The PDK used here is IHP SG13G2 with a modified .lib file: the timing, capacitance and power values were changed, while the .lef, .gds and wire RC files are unchanged. All results below are for the modified .lib, and differ from what the original PDK gives.

### src/rtl/fft_ctrl.sv
// rtl/fft_ctrl.sv - in-place radix-2 DIT FFT butterfly address sequencer with write-back pipeline
// Optional issue stall input is enabled by defining FFT_CTRL_STALL_EN.
module fft_ctrl #(
    parameter int LOG2N  = 3,
    parameter int WB_LAT = 2
) (
    input  logic                     clk_i,
    input  logic                     rst_i,
    input  logic                     start_i,
`ifdef FFT_CTRL_STALL_EN
    input  logic                     stall_i,
`endif
    output logic                     busy_o,
    output logic                     done_o,
    output logic [$clog2(LOG2N)-1:0] stage_o,
    output logic                     rd_en_o,
    output logic [LOG2N-1:0]         rd_a_addr_o,
    output logic [LOG2N-1:0]         rd_b_addr_o,
    output logic [LOG2N-2:0]         tw_addr_o,
    output logic                     wr_en_o,
    output logic [LOG2N-1:0]         wr_a_addr_o,
    output logic [LOG2N-1:0]         wr_b_addr_o
);

    localparam int SW = $clog2(LOG2N);
    localparam int CW = $clog2(WB_LAT + 1);
    localparam logic [SW-1:0] S_LAST = SW'(LOG2N - 1);
    localparam logic [CW-1:0] D_LAST = CW'(WB_LAT - 1);

    typedef enum logic [1:0] {IDLE, RUN, DRAIN, DONE} state_t;

    state_t           state, state_n;
    logic [LOG2N-2:0] k, k_n;
    logic [SW-1:0]    s, s_n;
    logic [CW-1:0]    cnt, cnt_n;
    logic             stall;
    logic             issue;

`ifdef FFT_CTRL_STALL_EN
    assign stall = stall_i;
`else
    assign stall = 1'b0;
`endif

    always_ff @(posedge clk_i) begin
        if (rst_i) begin
            state <= IDLE;
            k     <= '0;
            s     <= '0;
            cnt   <= '0;
        end else begin
            state <= state_n;
            k     <= k_n;
            s     <= s_n;
            cnt   <= cnt_n;
        end
    end

    always_comb begin
        state_n = state;
        k_n     = k;
        s_n     = s;
        cnt_n   = cnt;
        issue   = 1'b0;
        case (state)
            IDLE: begin
                if (start_i) begin
                    state_n = RUN;
                    k_n     = '0;
                    s_n     = '0;
                end
            end
            RUN: begin
                if (!stall) begin
                    issue = 1'b1;
                    // k is all ones on the last butterfly of a stage (k_max = N/2-1)
                    if (&k) begin
                        state_n = DRAIN;
                        k_n     = '0;
                        cnt_n   = '0;
                    end else begin
                        k_n = k + 1'b1;
                    end
                end
            end
            DRAIN: begin
                if (cnt == D_LAST) begin
                    cnt_n = '0;
                    if (s != S_LAST) begin
                        s_n     = s + 1'b1;
                        state_n = RUN;
                    end else begin
                        state_n = DONE;
                    end
                end else begin
                    cnt_n = cnt + 1'b1;
                end
            end
            DONE: begin
                state_n = IDLE;
            end
            default: begin
                state_n = IDLE;
            end
        endcase
    end

    // span = 1<<s; a keeps the low s bits of k and inserts a zero at bit s
    logic [LOG2N-1:0] kx, span, pos, grp, a_c, b_c;
    logic [LOG2N-2:0] tw_c;

    always_comb begin
        kx   = {1'b0, k};
        span = LOG2N'(1) << s;
        pos  = kx & (span - LOG2N'(1));
        grp  = kx >> s;
        a_c  = ((grp << s) << 1) | pos;
        b_c  = a_c | span;
        tw_c = (LOG2N-1)'(pos << (LOG2N - 1 - int'(s)));
    end

    logic [LOG2N-1:0] last_a, last_b;
    logic [LOG2N-2:0] last_tw;

    always_ff @(posedge clk_i) begin
        if (rst_i) begin
            last_a  <= '0;
            last_b  <= '0;
            last_tw <= '0;
        end else if (issue) begin
            last_a  <= a_c;
            last_b  <= b_c;
            last_tw <= tw_c;
        end
    end

    assign rd_en_o     = issue;
    assign rd_a_addr_o = issue ? a_c  : last_a;
    assign rd_b_addr_o = issue ? b_c  : last_b;
    assign tw_addr_o   = issue ? tw_c : last_tw;

    // Free-running write-back delay line; reset drops any in-flight writes
    logic             pv [WB_LAT];
    logic [LOG2N-1:0] pa [WB_LAT];
    logic [LOG2N-1:0] pb [WB_LAT];

    always_ff @(posedge clk_i) begin
        if (rst_i) begin
            for (int i = 0; i < WB_LAT; i++) begin
                pv[i] <= 1'b0;
                pa[i] <= '0;
                pb[i] <= '0;
            end
        end else begin
            pv[0] <= issue;
            pa[0] <= rd_a_addr_o;
            pb[0] <= rd_b_addr_o;
            for (int i = 1; i < WB_LAT; i++) begin
                pv[i] <= pv[i-1];
                pa[i] <= pa[i-1];
                pb[i] <= pb[i-1];
            end
        end
    end

    assign wr_en_o     = pv[WB_LAT-1];
    assign wr_a_addr_o = pa[WB_LAT-1];
    assign wr_b_addr_o = pb[WB_LAT-1];

    assign busy_o  = (state == RUN) || (state == DRAIN);
    assign done_o  = (state == DONE);
    assign stage_o = s;

endmodule

### config.mk
export PLATFORM = ihp-sg13g2
export DESIGN_NAME = fft_ctrl
export DESIGN_NICKNAME = d
export VERILOG_FILES = /design/src/rtl/fft_ctrl.sv
export SDC_FILE = /design/constraint.sdc
export NUM_CORES = 1
export LEC_CHECK = 0
export BUFFER_PORTS_ARGS = -buffer_cell sg13g2_buf_2
export CAP_MARGIN = 10
export CORE_UTILIZATION = 50
export DETAILED_ROUTE_END_ITERATION = 16
export LIB_FILES = /design/modified/sg13g2_stdcell_typ_1p20V_25C.lib
export PLACE_DENSITY = 0.79
export SLEW_MARGIN = 10
export SYNTH_ARGS = -nofsm -noshare
export SYNTH_HDL_FRONTEND = slang
export SYNTH_SLANG_ARGS = --single-unit
### constraint.sdc
create_clock -name clk_i -period 1.2 [get_ports clk_i]
set_clock_uncertainty 0.15 [all_clocks]
set_input_delay 0.18 -clock clk_i [delete_from_list [all_inputs] [get_ports clk_i]]
set_output_delay 0.18 -clock clk_i [all_outputs]
set_load 0.1 [all_outputs]
### ihp-sg13g2_excerpts/config.mk
# From ihp-sg13g2/config.mk (excerpt)
# A value set with ?= is a default, which the design's own settings replace.
export DONT_USE_CELLS += \
sg13g2_lgcp_1 \
sg13g2_sighold \
sg13g2_slgcp_1 \
sg13g2_dfrbp_2
export CORE_MARGIN ?= 17.5
export PLACE_DENSITY ?= 0.65
export MIN_ROUTING_LAYER    ?= Metal2
export MAX_ROUTING_LAYER    ?= Metal5
### ihp-sg13g2_excerpts/tech.lef
# From ihp-sg13g2/lef/sg13g2_tech.lef (excerpt)
LAYER Metal2
  TYPE ROUTING ;
  DIRECTION VERTICAL ;
  PITCH 0.48 ;
  WIDTH 0.20 ;
END Metal2
LAYER Metal3
  TYPE ROUTING ;
  DIRECTION HORIZONTAL ;
  PITCH 0.42 ;
  WIDTH 0.20 ;
END Metal3
LAYER Metal4
  TYPE ROUTING ;
  DIRECTION VERTICAL ;
  PITCH 0.48 ;
  WIDTH 0.20 ;
END Metal4
LAYER Metal5
  TYPE ROUTING ;
  DIRECTION HORIZONTAL ;
  PITCH 0.42 ;
  WIDTH 0.20 ;
END Metal5
# From ihp-sg13g2/lef/sg13g2_stdcell.lef (excerpt)
SITE CoreSite
  CLASS CORE ;
  SIZE 0.48 BY 3.78 ;
END CoreSite
### ihp-sg13g2_excerpts/setRC.tcl
# From ihp-sg13g2/setRC.tcl (excerpt)
# kohm/um and pF/um, for estimates until the routed wires are extracted.
set_layer_rc -layer Metal2 -resistance 2.53519E-03 -capacitance 1.69121E-04
set_layer_rc -layer Metal3 -resistance 1.54329E-03 -capacitance 1.82832E-04
set_layer_rc -layer Metal4 -resistance 6.31424E-04 -capacitance 1.66454E-04
set_layer_rc -layer Metal5 -resistance 6.84051E-04 -capacitance 8.57431E-05
set_wire_rc -signal -resistance 2.07259E-03 -capacitance 1.73072E-04
set_wire_rc -clock -resistance 2.48603E-03 -capacitance 1.44812E-04
### ihp-sg13g2_excerpts/modified/cells.lib
/* Modified .lib (not the original IHP SG13G2 values) */
/* An excerpt, not the whole library; the values are the modified ones that the flow read. Cells:
   for some kinds of gate, the type with the most instances after synthesis (run 1). It also covers
   part of the worst setup path after layout (run 1). Some of that path's arcs have their delay
   table, with only the index points near the path's slews and loads. Further tables are examples,
   with their first few index points only. Other cells, attributes and tables are omitted. */
/* /design/modified/sg13g2_stdcell_typ_1p20V_25C.lib (modified) */
library (sg13g2_stdcell_typ_1p20V_25C) {
  delay_model : table_lookup;
  capacitive_load_unit (1,pf);
  leakage_power_unit : "1pW";
  time_unit : "1ns";
  voltage_unit : "1V";
  input_threshold_pct_fall : 50;
  input_threshold_pct_rise : 50;
  nom_voltage : 1.2;
  output_threshold_pct_fall : 50;
  output_threshold_pct_rise : 50;
  slew_lower_threshold_pct_fall : 20;
  slew_lower_threshold_pct_rise : 20;
  slew_upper_threshold_pct_fall : 80;
  slew_upper_threshold_pct_rise : 80;
  power_lut_template (POWER_7x7ds1) {
    variable_1 : input_transition_time;
    variable_2 : total_output_net_capacitance;
  }
  lu_table_template (TIMING_DELAY_7x7ds1) {
    variable_1 : input_net_transition;
    variable_2 : total_output_net_capacitance;
  }
  power_lut_template (passive_POWER_7x1ds1) {
    variable_1 : input_transition_time;
  }
  cell (sg13g2_a21oi_1) {
    area : 9.072;
    cell_leakage_power : 188.887;
    pin (Y) {
      direction : "output";
      function : "!((A1*A2)+B1)";
      timing () {
        related_pin : "A1";
        timing_sense : negative_unate;
        timing_type : combinational;
        cell_rise (TIMING_DELAY_7x7ds1) {
          index_1 ("0.0186, 0.0966");
          index_2 ("0.001, 0.0234");
          values ( \
            "0.0562922, 0.214444", \
            "0.0871774, 0.253394" \
          );
        }
      }
    }
    pin (A1) {
      direction : "input";
      capacitance : 0.00217002;
    }
    pin (A2) {
      direction : "input";
      capacitance : 0.00219563;
    }
    pin (B1) {
      direction : "input";
      capacitance : 0.00207237;
    }
  }
  cell (sg13g2_and2_1) {
    area : 9.072;
    cell_leakage_power : 148.619;
    pin (X) {
      direction : "output";
      function : "(A*B)";
      timing () {
        related_pin : "A";
        timing_sense : positive_unate;
        timing_type : combinational;
        cell_rise (TIMING_DELAY_7x7ds1) {
          index_1 ("0.0186, 0.0966, 0.174");
          index_2 ("0.001, 0.0234");
          values ( \
            "0.053038, 0.108066", \
            "0.0787898, 0.134596", \
            "0.0956888, 0.152156" \
          );
        }
      }
    }
    pin (A) {
      direction : "input";
      capacitance : 0.00183064;
    }
    pin (B) {
      direction : "input";
      capacitance : 0.00182601;
    }
  }
  cell (sg13g2_buf_1) {
    area : 7.2576;
    pin (X) {
      direction : "output";
      function : "A";
      timing () {
        related_pin : "A";
        timing_sense : positive_unate;
        timing_type : combinational;
        cell_rise (TIMING_DELAY_7x7ds1) {
          index_1 ("0.0186, 0.0966");
          index_2 ("0.001, 0.0234");
          values ( \
            "0.055665, 0.129153", \
            "0.0929312, 0.167135" \
          );
        }
      }
    }
    pin (A) {
      direction : "input";
      capacitance : 0.00167491;
    }
  }
  cell (sg13g2_buf_16) {
    area : 45.36;
    cell_leakage_power : 2175.06;
    pin (X) {
      direction : "output";
      function : "A";
      internal_power () {
        related_pin : "A";
        rise_power (POWER_7x7ds1) {
          index_1 ("0.0186, 0.0966, 0.174");
          index_2 ("0.001, 0.3744, 0.624");
          values ( \
            "0.0952217, 0.105966, 0.106682", \
            "0.0937244, 0.101182, 0.103657", \
            "0.0952497, 0.0995475, 0.100288" \
          );
        }
      }
    }
    pin (A) {
      direction : "input";
      capacitance : 0.0126169;
    }
  }
  cell (sg13g2_buf_8) {
    area : 23.5872;
    pin (X) {
      direction : "output";
      function : "A";
      timing () {
        related_pin : "A";
        timing_sense : positive_unate;
        timing_type : combinational;
        cell_rise (TIMING_DELAY_7x7ds1) {
          index_1 ("0.0186, 0.0966");
          index_2 ("0.001, 0.1872");
          values ( \
            "0.0625748, 0.144156", \
            "0.10492, 0.187818" \
          );
        }
      }
    }
    pin (A) {
      direction : "input";
      capacitance : 0.00633868;
    }
  }
  cell (sg13g2_dfrbpq_1) {
    area : 48.9888;
    cell_leakage_power : 520.726;
    pin (Q) {
      direction : "output";
      function : "IQ";
    }
    pin (CLK) {
      direction : "input";
      capacitance : 0.00193878;
      internal_power () {
        rise_power (passive_POWER_7x1ds1) {
          index_1 ("0.0186, 0.0966, 0.174");
          values ( \
            "0.00983165, 0.00948784, 0.00951134" \
          );
        }
      }
    }
    pin (D) {
      direction : "input";
      capacitance : 0.000993734;
    }
    pin (RESET_B) {
      direction : "input";
      capacitance : 0.00356066;
    }
    ff (IQ,IQN) {
      clear : "RESET_B'";
      clocked_on : "CLK";
      next_state : "D";
    }
  }
  cell (sg13g2_dfrbpq_2) {
    area : 50.8032;
    pin (Q) {
      direction : "output";
      function : "IQ";
      timing () {
        related_pin : "CLK";
        timing_sense : non_unate;
        timing_type : rising_edge;
        cell_rise (TIMING_DELAY_7x7ds1) {
          index_1 ("0.0186, 0.0966");
          index_2 ("0.001, 0.0468");
          values ( \
            "0.190926, 0.272739", \
            "0.233732, 0.315535" \
          );
        }
      }
    }
    pin (CLK) {
      direction : "input";
      capacitance : 0.00194534;
    }
    pin (D) {
      direction : "input";
      capacitance : 0.000996296;
    }
    pin (RESET_B) {
      direction : "input";
      capacitance : 0.0035915;
    }
    ff (IQ,IQN) {
      clear : "RESET_B'";
      clocked_on : "CLK";
      next_state : "D";
    }
  }
  cell (sg13g2_inv_1) {
    area : 5.4432;
    cell_leakage_power : 57.3329;
    pin (Y) {
      direction : "output";
      function : "!(A)";
      timing () {
        related_pin : "A";
        timing_sense : negative_unate;
        timing_type : combinational;
        cell_rise (TIMING_DELAY_7x7ds1) {
          index_1 ("0.0186, 0.0966");
          index_2 ("0.001, 0.0234");
          values ( \
            "0.0162461, 0.0670686", \
            "0.0314684, 0.100629" \
          );
        }
      }
    }
    pin (A) {
      direction : "input";
      capacitance : 0.00220794;
    }
  }
  cell (sg13g2_mux2_2) {
    area : 19.9584;
    cell_leakage_power : 275.27;
    pin (X) {
      direction : "output";
      function : "(!S*A0)+(S*A1)";
      timing () {
        related_pin : "A0";
        timing_sense : positive_unate;
        timing_type : combinational;
        cell_rise (TIMING_DELAY_7x7ds1) {
          index_1 ("0.0186, 0.0966");
          index_2 ("0.001, 0.0468");
          values ( \
            "0.114314, 0.213058", \
            "0.162165, 0.261476" \
          );
        }
      }
    }
    pin (A0) {
      direction : "input";
      capacitance : 0.00221766;
    }
    pin (A1) {
      direction : "input";
      capacitance : 0.00230022;
    }
    pin (S) {
      direction : "input";
      capacitance : 0.00403374;
    }
  }
  cell (sg13g2_nand2_1) {
    area : 7.2576;
    cell_leakage_power : 114.556;
    pin (Y) {
      direction : "output";
      function : "!(A*B)";
    }
    pin (A) {
      direction : "input";
      capacitance : 0.00253962;
    }
    pin (B) {
      direction : "input";
      capacitance : 0.00262075;
    }
  }
  cell (sg13g2_nand2_2) {
    area : 10.8864;
    pin (Y) {
      direction : "output";
      function : "!(A*B)";
      timing () {
        related_pin : "A";
        timing_sense : negative_unate;
        timing_type : combinational;
        cell_rise (TIMING_DELAY_7x7ds1) {
          index_1 ("0.174, 0.3294");
          index_2 ("0.001, 0.0468, 0.078");
          values ( \
            "0.0623009, 0.211852, 0.277099", \
            "0.0762527, 0.279954, 0.362144" \
          );
        }
      }
    }
    pin (A) {
      direction : "input";
      capacitance : 0.00492063;
    }
    pin (B) {
      direction : "input";
      capacitance : 0.00502755;
    }
  }
  cell (sg13g2_nand3_1) {
    area : 9.072;
    pin (Y) {
      direction : "output";
      function : "!(A*B*C)";
      timing () {
        related_pin : "B";
        timing_sense : negative_unate;
        timing_type : combinational;
        cell_fall (TIMING_DELAY_7x7ds1) {
          index_1 ("0.0186, 0.0966");
          index_2 ("0.001, 0.0234");
          values ( \
            "0.0693092, 0.245236", \
            "0.103091, 0.289985" \
          );
        }
      }
    }
    pin (A) {
      direction : "input";
      capacitance : 0.0025342;
    }
    pin (B) {
      direction : "input";
      capacitance : 0.00264835;
    }
    pin (C) {
      direction : "input";
      capacitance : 0.00262167;
    }
  }
  cell (sg13g2_nor2b_1) {
    area : 9.072;
    cell_leakage_power : 108.114;
    pin (Y) {
      direction : "output";
      function : "!(A+!B_N)";
      timing () {
        related_pin : "A";
        timing_sense : negative_unate;
        timing_type : combinational;
        cell_rise (TIMING_DELAY_7x7ds1) {
          index_1 ("0.0186, 0.0966");
          index_2 ("0.001, 0.0234, 0.039");
          values ( \
            "0.0409735, 0.194982, 0.299577", \
            "0.0675748, 0.235898, 0.340626" \
          );
        }
      }
      internal_power () {
        related_pin : "B_N";
        rise_power (POWER_7x7ds1) {
          index_1 ("0.0186, 0.0966, 0.174");
          index_2 ("0.001, 0.0234");
          values ( \
            "0.00449682, 0.0046692", \
            "0.00439413, 0.00461478", \
            "0.00435976, 0.00456243" \
          );
        }
      }
    }
    pin (A) {
      direction : "input";
      capacitance : 0.00298195;
    }
    pin (B_N) {
      direction : "input";
      capacitance : 0.00231125;
    }
  }
  cell (sg13g2_o21ai_1) {
    area : 9.072;
    cell_leakage_power : 129.173;
    pin (Y) {
      direction : "output";
      function : "!((A1+A2)*B1)";
      timing () {
        related_pin : "A1";
        timing_sense : negative_unate;
        timing_type : combinational;
        cell_rise (TIMING_DELAY_7x7ds1) {
          index_1 ("0.0186, 0.0966");
          index_2 ("0.001, 0.0234");
          values ( \
            "0.0728572, 0.243753", \
            "0.10393, 0.279075" \
          );
        }
      }
    }
    pin (A1) {
      direction : "input";
      capacitance : 0.00246123;
    }
    pin (A2) {
      direction : "input";
      capacitance : 0.00243864;
    }
    pin (B1) {
      direction : "input";
      capacitance : 0.00234303;
    }
  }
  cell (sg13g2_or2_1) {
    area : 9.072;
    cell_leakage_power : 172.343;
    pin (X) {
      direction : "output";
      function : "(A+B)";
    }
    pin (A) {
      direction : "input";
      capacitance : 0.00207375;
    }
    pin (B) {
      direction : "input";
      capacitance : 0.00192958;
    }
  }
  cell (sg13g2_or3_1) {
    area : 12.7008;
    pin (X) {
      direction : "output";
      function : "(A+B+C)";
      timing () {
        related_pin : "C";
        timing_sense : positive_unate;
        timing_type : combinational;
        cell_rise (TIMING_DELAY_7x7ds1) {
          index_1 ("0.0186, 0.0966");
          index_2 ("0.001, 0.0234, 0.039");
          values ( \
            "0.0699353, 0.151927, 0.205625", \
            "0.114883, 0.197988, 0.251855" \
          );
        }
      }
    }
    pin (A) {
      direction : "input";
      capacitance : 0.00217915;
    }
    pin (B) {
      direction : "input";
      capacitance : 0.00212321;
    }
    pin (C) {
      direction : "input";
      capacitance : 0.00201859;
    }
  }
  cell (sg13g2_tiehi) {
    area : 7.2576;
    cell_leakage_power : 52.2595;
    pin (L_HI) {
      direction : "output";
      function : "1";
    }
  }
}
The following results are with the modified .lib, not the original.
Use of the excerpt's cells after synthesis (run 1)
Cells by type
  dfrbpq_1: count 24, area 1175.7 µm²
  nor2b_1: count 16, area 145.2 µm²
  nand2_1: count 12, area 87.1 µm²
  a21oi_1: count 8, area 72.6 µm²
  nand3_1: count 7, area 63.5 µm²
  o21ai_1: count 6, area 54.4 µm²
  and2_1: count 5, area 45.4 µm²
  buf_16: count 3, area 136.1 µm²
  buf_8: count 3, area 70.8 µm²
  or2_1: count 2, area 18.1 µm²
  buf_1: count 2, area 14.5 µm²
  inv_1: count 2, area 10.9 µm²
  mux2_2: count 1, area 20.0 µm²
  or3_1: count 1, area 12.7 µm²
  tiehi: count 1, area 7.3 µm²
  types not in the excerpt (12): count 30, area 310.2 µm²
  all cells: count 123, area 2244.4 µm²

Cell delays on the worst setup path of the routed design (run 1)
With extracted wires. A load is pins plus wire; the timer also models wire resistance, so a delay can differ from the table's value at that load.
Start of the path
  path kind: register to output
  launch clock arrival: 0.2200 ns
Arc by arc
  dfrbpq_2: pins CLK -> Q, edge in and out rise -> rise, wire delay to the input 0.0000 ns, input transition 0.0753 ns, output load 0.0363 pF, arc delay 0.2845 ns, output arrival 0.5045 ns
  buf_1: pins A -> X, edge in and out rise -> rise, wire delay to the input 0.0009 ns, input transition 0.0960 ns, output load 0.0122 pF, arc delay 0.1295 ns, output arrival 0.6348 ns
  or3_1: pins C -> X, edge in and out rise -> rise, wire delay to the input 0.0001 ns, input transition 0.0663 ns, output load 0.0036 pF, arc delay 0.1072 ns, output arrival 0.7421 ns
  nand3_1: pins B -> Y, edge in and out rise -> fall, wire delay to the input 0.0000 ns, input transition 0.0374 ns, output load 0.0139 pF, arc delay 0.1801 ns, output arrival 0.9222 ns
  nand2_2: pins A -> Y, edge in and out fall -> rise, wire delay to the input 0.0002 ns, input transition 0.1748 ns, output load 0.0077 pF, arc delay 0.0842 ns, output arrival 1.0066 ns
  buf_8: pins A -> X, edge in and out rise -> rise, wire delay to the input 0.0000 ns, input transition 0.0677 ns, output load 0.1038 pF, arc delay 0.1331 ns, output arrival 1.1397 ns
At the end point
  arrival time: 1.1422 ns
  required time: 0.8700 ns
  slack: -0.2722 ns

The following results are with the modified .lib, not the original.
==> run_results.csv, run 1 <==
group,metric,value,unit
run_status,status,"complete, but fails checks",
run_status,violations,"setup timing",
yosys,synth.distinct_cells,27,
critical_path,worstPathArrival,1140,ps
yosys,avgSynthCellArea,18.2,sq um
die,die-area,10400,sq um
place,dpl_cell_area,2660,sq um
power_and_ir_drop,p_int,1.26,mW
sta,drv_fanout,0,
min_path,holdPathStages,3,
min_path,min_path_type,"in2reg",
drt,vias,1129,
yosys,syn_area,2240,sq um
drt,wl,4.44,mm
power_and_ir_drop,seqPwrFrac,62.9,%
yosys,ys_warn_count,1,
drt,wl_per_cell,20.6,um
critical_path,crit_path_end_kind,"primary output",
die,nWellTaps,0,
die,num_rows,17,
sta,timing_hold_violations_final,0,
yosys,synthTopCellsByCount,"24 x dfrbpq_1, 16 x nor2b_1, 12 x nand2_1",
drt,firstDrtPassIters,4,
sta,slew_violations,0,
clock_network,clk_pin_slew,80,ps
power_and_ir_drop,switching_share,19.4,%
die,start_util,52.3,%
power_and_ir_drop,pwr-share-clk,18.2,%
yosys,yosysMostFrequentCell,"dfrbpq_1",
sta,period_needed,1470,ps
sta,whs,50.7,ps
cells_and_area,syn_to_final_growth,45.7,%
cells_and_area,final_util,76.3,%
clock_network,clock_latency,220,ps
cells_and_area,num_antenna_cells,0,
sta,setup_violations,12,
cells_and_area,finalInstanceArea,3270,sq um
sta,fin_ws,-272,ps
yosys,ys_ff_latch,24,
yosys,synth_top_area_share,52.4,%
global_route,grt_pass1_wl,6.60,mm
clock_network,clock_path_buffers,2,
die,die_width,102,um
drt,viasPerCell,5.25,
cells_and_area,instances_no_fill,215,
yosys,synthFlopType,"dfrbpq_1",
global_route,grt_util_all_layers,5.80,%
clock_network,htreeDepth,2,
cells_and_area,fillCellCount,180,
sta,worst_pin_slew,244,ps
power_and_ir_drop,leakage,108,nW
power_and_ir_drop,power.density,479,nW/um^2
sta,slew_headroom,90.3,%
flow_run,maxCapViolCount,0,
place,numPortBuffers,22,
critical_path,critPathMaxFanout,7,
die,ios,23,
drt,drt-initial-drc-count,111,
global_route,grt_pass1_vias,1089,
global_route,antenna_found_initial,0,
critical_path,start_kind,"flip-flop",
clock_network,cts_buffers,5,
sta,max_freq,0.679,GHz
sta,fin_crit_sh,123,%
global_route,grt-ovfl-total,0,
place,place_ws,-103,ps
sta,rsz0062_at_grt,"yes",
yosys,synth_top_cell_by_area,"dfrbpq_1",
power_and_ir_drop,peakVddDrop,3.98,mV
die,coreArea,4290,sq um
place,dp.cells,193,
yosys,synth_area_leaders,"dfrbpq_1 52%, nor2b_1 6.5%, buf_16 6.1%, nand2_1 3.9%, a21oi_1 3.2%",
global_route,grt_max_degree,9,
drt,drc,0,
place,gp_congestion,0.484,
critical_path,r2r_cells,8,
die,dieHeight,102,um
clock_network,clock_sinks,24,
yosys,postSynthCellCount,123,
critical_path,path_class,"reg2out",
power_and_ir_drop,switchingPower,303,uW
drt,antenna_left,0,
critical_path,crit_required,870,ps
place,dp_hpwl,2.89,mm
cells_and_area,nNetsFinal,217,
clock_network,cts_root_buf,"buf_2",
clock_network,cts_tree,"built",
power_and_ir_drop,p_comb_share,18.8,%
cells_and_area,drive_gt1_share,33.0,%
yosys,ys_seq_area_share,52.4,%
==> per-layer routing <==
layer | vias to the layer above | track usage, % | routed length, um
Metal2 | 489 | 17.9 | 2610
Metal4 | 0 | 0 | 311
Metal1 | 590 | - | -
Metal5 | - | 0 | 0
Metal3 | 50 | 6.92 | 1510
==> worst max-delay path: stages (launching register included) <==
cell and delay (ps):
dfrbpq_2 280, buf_1 130, or3_1 110, nand3_1 180, nand2_2 80, buf_8 130
==> logic make-up after synthesis <==
logic type / synth area share [%]
other: 0.323
buffers and inverters: 12.2
flip-flops: 52.4
AO/OA/AOI/OAI: 8.73
multiplexers: 0.889
AND/OR/NAND/NOR: 25.5
==> registers in the layout (all words and copies together) (netlist names) <==
register	flops
pa	4
pb	4
cnt	2
k	2
last_a	2
last_b	2
last_tw	2
pv	2
stage_o	2
state	2
==> metrics by stage <==
| step | total power, mW | setup TNS (ps) |
|---|---|---|
| finish | 1.57 | -2140 |
| global route | 1.61 | -3460 |
| CTS | 1.53 | -1910 |
| detailed placement | 1.20 | -683 |
| global placement | 1.20 | -332 |
| floorplan | 1.18 | -1780 |
==> power groups by stage <==
stage,clock network (mW),logic (mW),registers [mW]
finish,0.286,0.295,0.986
global route,0.319,0.311,0.984
floorplan,0,0.162,1.02
detailed placement,0,0.202,1.00
global placement,0,0.199,1.00
CTS,0.286,0.259,0.984
==> placed cells by master, fill, tap and decap left out, types with 2 or more instances in the layout <==
| master | Yosys | routed |
|---|---|---|
| nor2_1 | 10 | 6 |
| a21oi_1 | 8 | 4 |
| or2_2 | 1 | 2 |
| dfrbpq_2 | 0 | 4 |
| nand3_1 | 7 | 7 |
| a21oi_2 | 0 | 4 |
| nor2b_1 | 16 | 13 |
| nor2b_2 | 0 | 3 |
| nand2b_1 | 4 | 4 |
| nand3b_1 | 2 | 2 |
| buf_2 | 1 | 23 |
| nand2_1 | 12 | 6 |
| buf_8 | 3 | 20 |
| nand2_2 | 0 | 6 |
| dfrbpq_1 | 24 | 20 |
| nor2_2 | 0 | 4 |
| a221oi_1 | 4 | 4 |
| buf_16 | 3 | 2 |
| nand4_1 | 2 | 2 |
| and2_1 | 5 | 5 |
| o21ai_1 | 6 | 6 |
| buf_1 | 2 | 34 |
| tiehi | 1 | 24 |
| inv_1 | 2 | 2 |
==> final timing paths <==
| check | start | endpoint | slack [ps] |
|---|---|---|---|
| setup / recovery | stage_o[1]$_SDFFE_PP0P_ | rd_b_addr_o[1] | -270 |
| hold / removal | rst_i | pa[0][2]$_SDFF_PP0_ | 50 |
| setup reg to reg | state[1]$_SDFFE_PP0P_ | last_a[0]$_SDFF_PP0_ | -90 |
| hold reg to reg | pv[0][0]$_SDFF_PP0_ | pv[0][1]$_SDFF_PP0_ | 170 |
==> final cells by class <==
class | count | area, sq um | area share (%)
tie | 24 | 174 | 5.33
timing repair buffer | 71 | 951 | 29.1
inverter | 3 | 29.0 | 0.888
multi-input combinational | 85 | 865 | 26.5
sequential | 24 | 1180 | 36.2
clock buffer | 8 | 67.1 | 2.05
==> timing repair <==
action | CTS | global route
resized for setup | 33 | 29
setup endpoints to repair | 12 | 24
setup buffers | 12 | 23
pin swaps | 4 | 10
hold buffers | 0 | 0
Note: power is estimated with default switching activity, not from simulation.
==> run 2: changes to the inputs <==
==> constraint.sdc (replaced) <==
create_clock -name clk_i -period 1.4 [get_ports clk_i]
set_clock_uncertainty 0.15 [all_clocks]
set_input_delay 0.21 -clock clk_i [delete_from_list [all_inputs] [get_ports clk_i]]
set_output_delay 0.21 -clock clk_i [all_outputs]
set_load 0.1 [all_outputs]
The following results are with the modified .lib, not the original.
==> run 2 against run 1 <==
Compared with the run above: the run still ends with setup timing unresolved; cell area is 4.7% lower; combinational power is 15% lower; flip-flop and latch count stayed put; first-iteration DRC count is 9.9% lower; core utilization is 3.6 points lower; sequential share of layout area is 1.7 points higher; cell count is 3.3% lower; worst setup slack better by 130 ps; sequential power is 14% lower; via count is 0.71% lower; register-to-register slack better by 40 ps; hold slack better by 120 ps; critical path type unchanged.
==> run_results.csv, run 2 (synthesized netlist as in run 1, its figures left out) <==
group,metric,value,unit
sta,slew_violations,0,
critical_path,path_class,"reg2out",
drt,antenna_left,0,
drt,drt-initial-drc-count,100,
cells_and_area,drive_gt1_share,30.3,%
sta,drv_fanout,0,
drt,wl_per_cell,22.1,um
cells_and_area,instances_no_fill,208,
drt,drc,0,
clock_network,clk_pin_slew,70,ps
drt,vias,1121,
die,die-area,10400,sq um
critical_path,cp_slowest_cell,"dfrbpq_1",
power_and_ir_drop,finalPower,1.34,mW
critical_path,critPathMaxFanout,7,
clock_network,hold_buffers,0,
sta,period_needed,1550,ps
drt,viasPerCell,5.39,
sta,timing_hold_violations_final,0,
critical_path,start_kind,"flip-flop",
clock_network,cts_buffers,5,
global_route,grt_pass1_vias,1066,
die,coreArea,4290,sq um
global_route,grt-ovfl-total,0,
sta,fin_crit_sh,110,%
cells_and_area,reg_top3,"pa: 4 flops, pb: 4 flops",
cells_and_area,num_antenna_cells,0,
min_path,min_path_type,"reg2reg",
drt,wl,4.61,mm
place,numPortBuffers,22,
critical_path,r2r_start,"state[1]$_SDFFE_PP0P_",
power_and_ir_drop,leakage,112,nW
critical_path,r2r_cells,11,
run_status,status,"complete, but fails checks",
critical_path,cpMostUsedCell,"buf_8",
clock_network,htreeDepth,2,
min_path,holdPathStages,1,
critical_path,timing.rr.end,"last_b[0]$_SDFF_PP0_",
sta,slew_headroom,90.4,%
global_route,antenna_found_initial,0,
clock_network,clock_path_buffers,2,
power_and_ir_drop,peakVddDrop,5.76,mV
die,die_width,102,um
cells_and_area,fillCellCount,179,
flow_run,maxCapViolCount,0,
critical_path,crit_required,1040,ps
clock_network,clock_sinks,24,
sta,worst_pin_slew,240,ps
global_route,grt_pass1_wl,7.03,mm
die,ios,23,
critical_path,reg2reg_slack,-50,ps
sta,fin_ws,-146,ps
die,num_rows,17,
die,nWellTaps,0,
global_route,grt_max_degree,9,
cells_and_area,syn_to_final_growth,38.8,%
place,dp.cells,172,
die,dieHeight,102,um
sta,max_freq,0.647,GHz
sta,setup_violations,10,
run_status,violations,"setup timing",
clock_network,cts_tree,"built",
critical_path,worstPathArrival,1190,ps
sta,rsz0062_at_grt,"yes",
cells_and_area,final_cell_mix,"33 x buf_1, 25 x buf_2, 24 x tiehi",
global_route,grt_util_all_layers,6.26,%
critical_path,critPathMaxStageDelay,230,ps
critical_path,crit_path_end_kind,"primary output",
critical_path,crit_chain,"nand2b_2, buf_8, inv_8, buf_16, o21ai_1, buf_1, nand2_2, buf_8",
power_and_ir_drop,power.density,429,nW/um^2
place,place_ws,-6.96,ps
cells_and_area,mostFrequentLayoutCell,"buf_1",
drt,firstDrtPassIters,4,
clock_network,clock_latency,210,ps
min_path,hold_path_end,"pv[0][1]$_SDFF_PP0_",
place,gp_congestion,0.474,
clock_network,cts_root_buf,"buf_2",
die,start_util,52.3,%
place,dp_hpwl,2.83,mm
cells_and_area,nNetsFinal,210,
min_path,worstHoldStart,"pv[0][0]$_SDFF_PP0_",
==> run 2: cell types whose count changed in the layout (fill, tap and decap cells not counted), moves of 2 or more <==
cell,change
a21oi_1,+4
a21oi_2,-4
buf_16,+2
buf_2,+2
buf_8,-11
nand2_1,-3
nand2_2,+3
==> run 2: power breakdown <==
part           total [mW]  switching, mW  internal (mW)
combinational       0.250          0.133          0.117
sequential          0.846        0.00728          0.838
clock               0.239          0.116          0.123
total                1.34          0.256           1.08
==> run 2: through the flow <==
step	hold slack [ps]	util, %	instance area [sq um]	setup TNS, ps
floorplan	133	-	2460	-399
global placement	136	58.4	2510	0
detailed placement	145	58.4	2510	-7.81
CTS	167	69.8	2990	-680
global route	172	72.7	3120	-1670
finish	173	72.7	3120	-616
==> run 2: worst max-delay path by stage <==
stage,from,endpoint,slack (ps)
6_report,state[1]$_SDFFE_PP0P_,rd_b_addr_o[0],-150
5_1_grt,state[1]$_SDFFE_PP0P_,rd_b_addr_o[0],-230
4_1_cts,state[1]$_SDFFE_PP0P_,rd_a_addr_o[1],-90
3_5_place_dp,state[1]$_SDFFE_PP0P_,rd_b_addr_o[0],-7
3_3_place_gp,state[1]$_SDFFE_PP0P_,tw_addr_o[1],80
2_1_floorplan,stage_o[1]$_SDFFE_PP0P_,tw_addr_o[1],-180
==> run 2: cell type report <==
type | count | area [sq um] | share of cell area (%)
Sequential cell | 24 | 1180 | 37.9
Multi-Input combinational cell | 85 | 856 | 27.5
Timing Repair Buffer | 64 | 807 | 25.9
Tie cell | 24 | 174 | 5.59
Clock buffer | 8 | 67.1 | 2.15
Inverter | 3 | 29.0 | 0.932
==> run 2: layer usage <==
layer   vias to the layer above  wire [um]  GRT usage, %
Metal1                      573          -             -
Metal2                      504       2620          18.8
Metal3                       44       1680          7.61
Metal4                        0        307         0.328
Metal5                        -          0             0
==> run 2: repair_timing <==
action / 4_1_cts / 5_1_grt
endpoints found under the setup margin: 10 / 15
setup buffers: 26 / 11
pin swaps: 8 / 6
gates resized for setup: 31 / 17
==> run 2: worst max-delay path: cells and delay by family (launching register included) <==
kind            cells  cell delay (ps)
buf+inv             5              480
flops               1              230
simple gates        2              230
compound gates      1               60
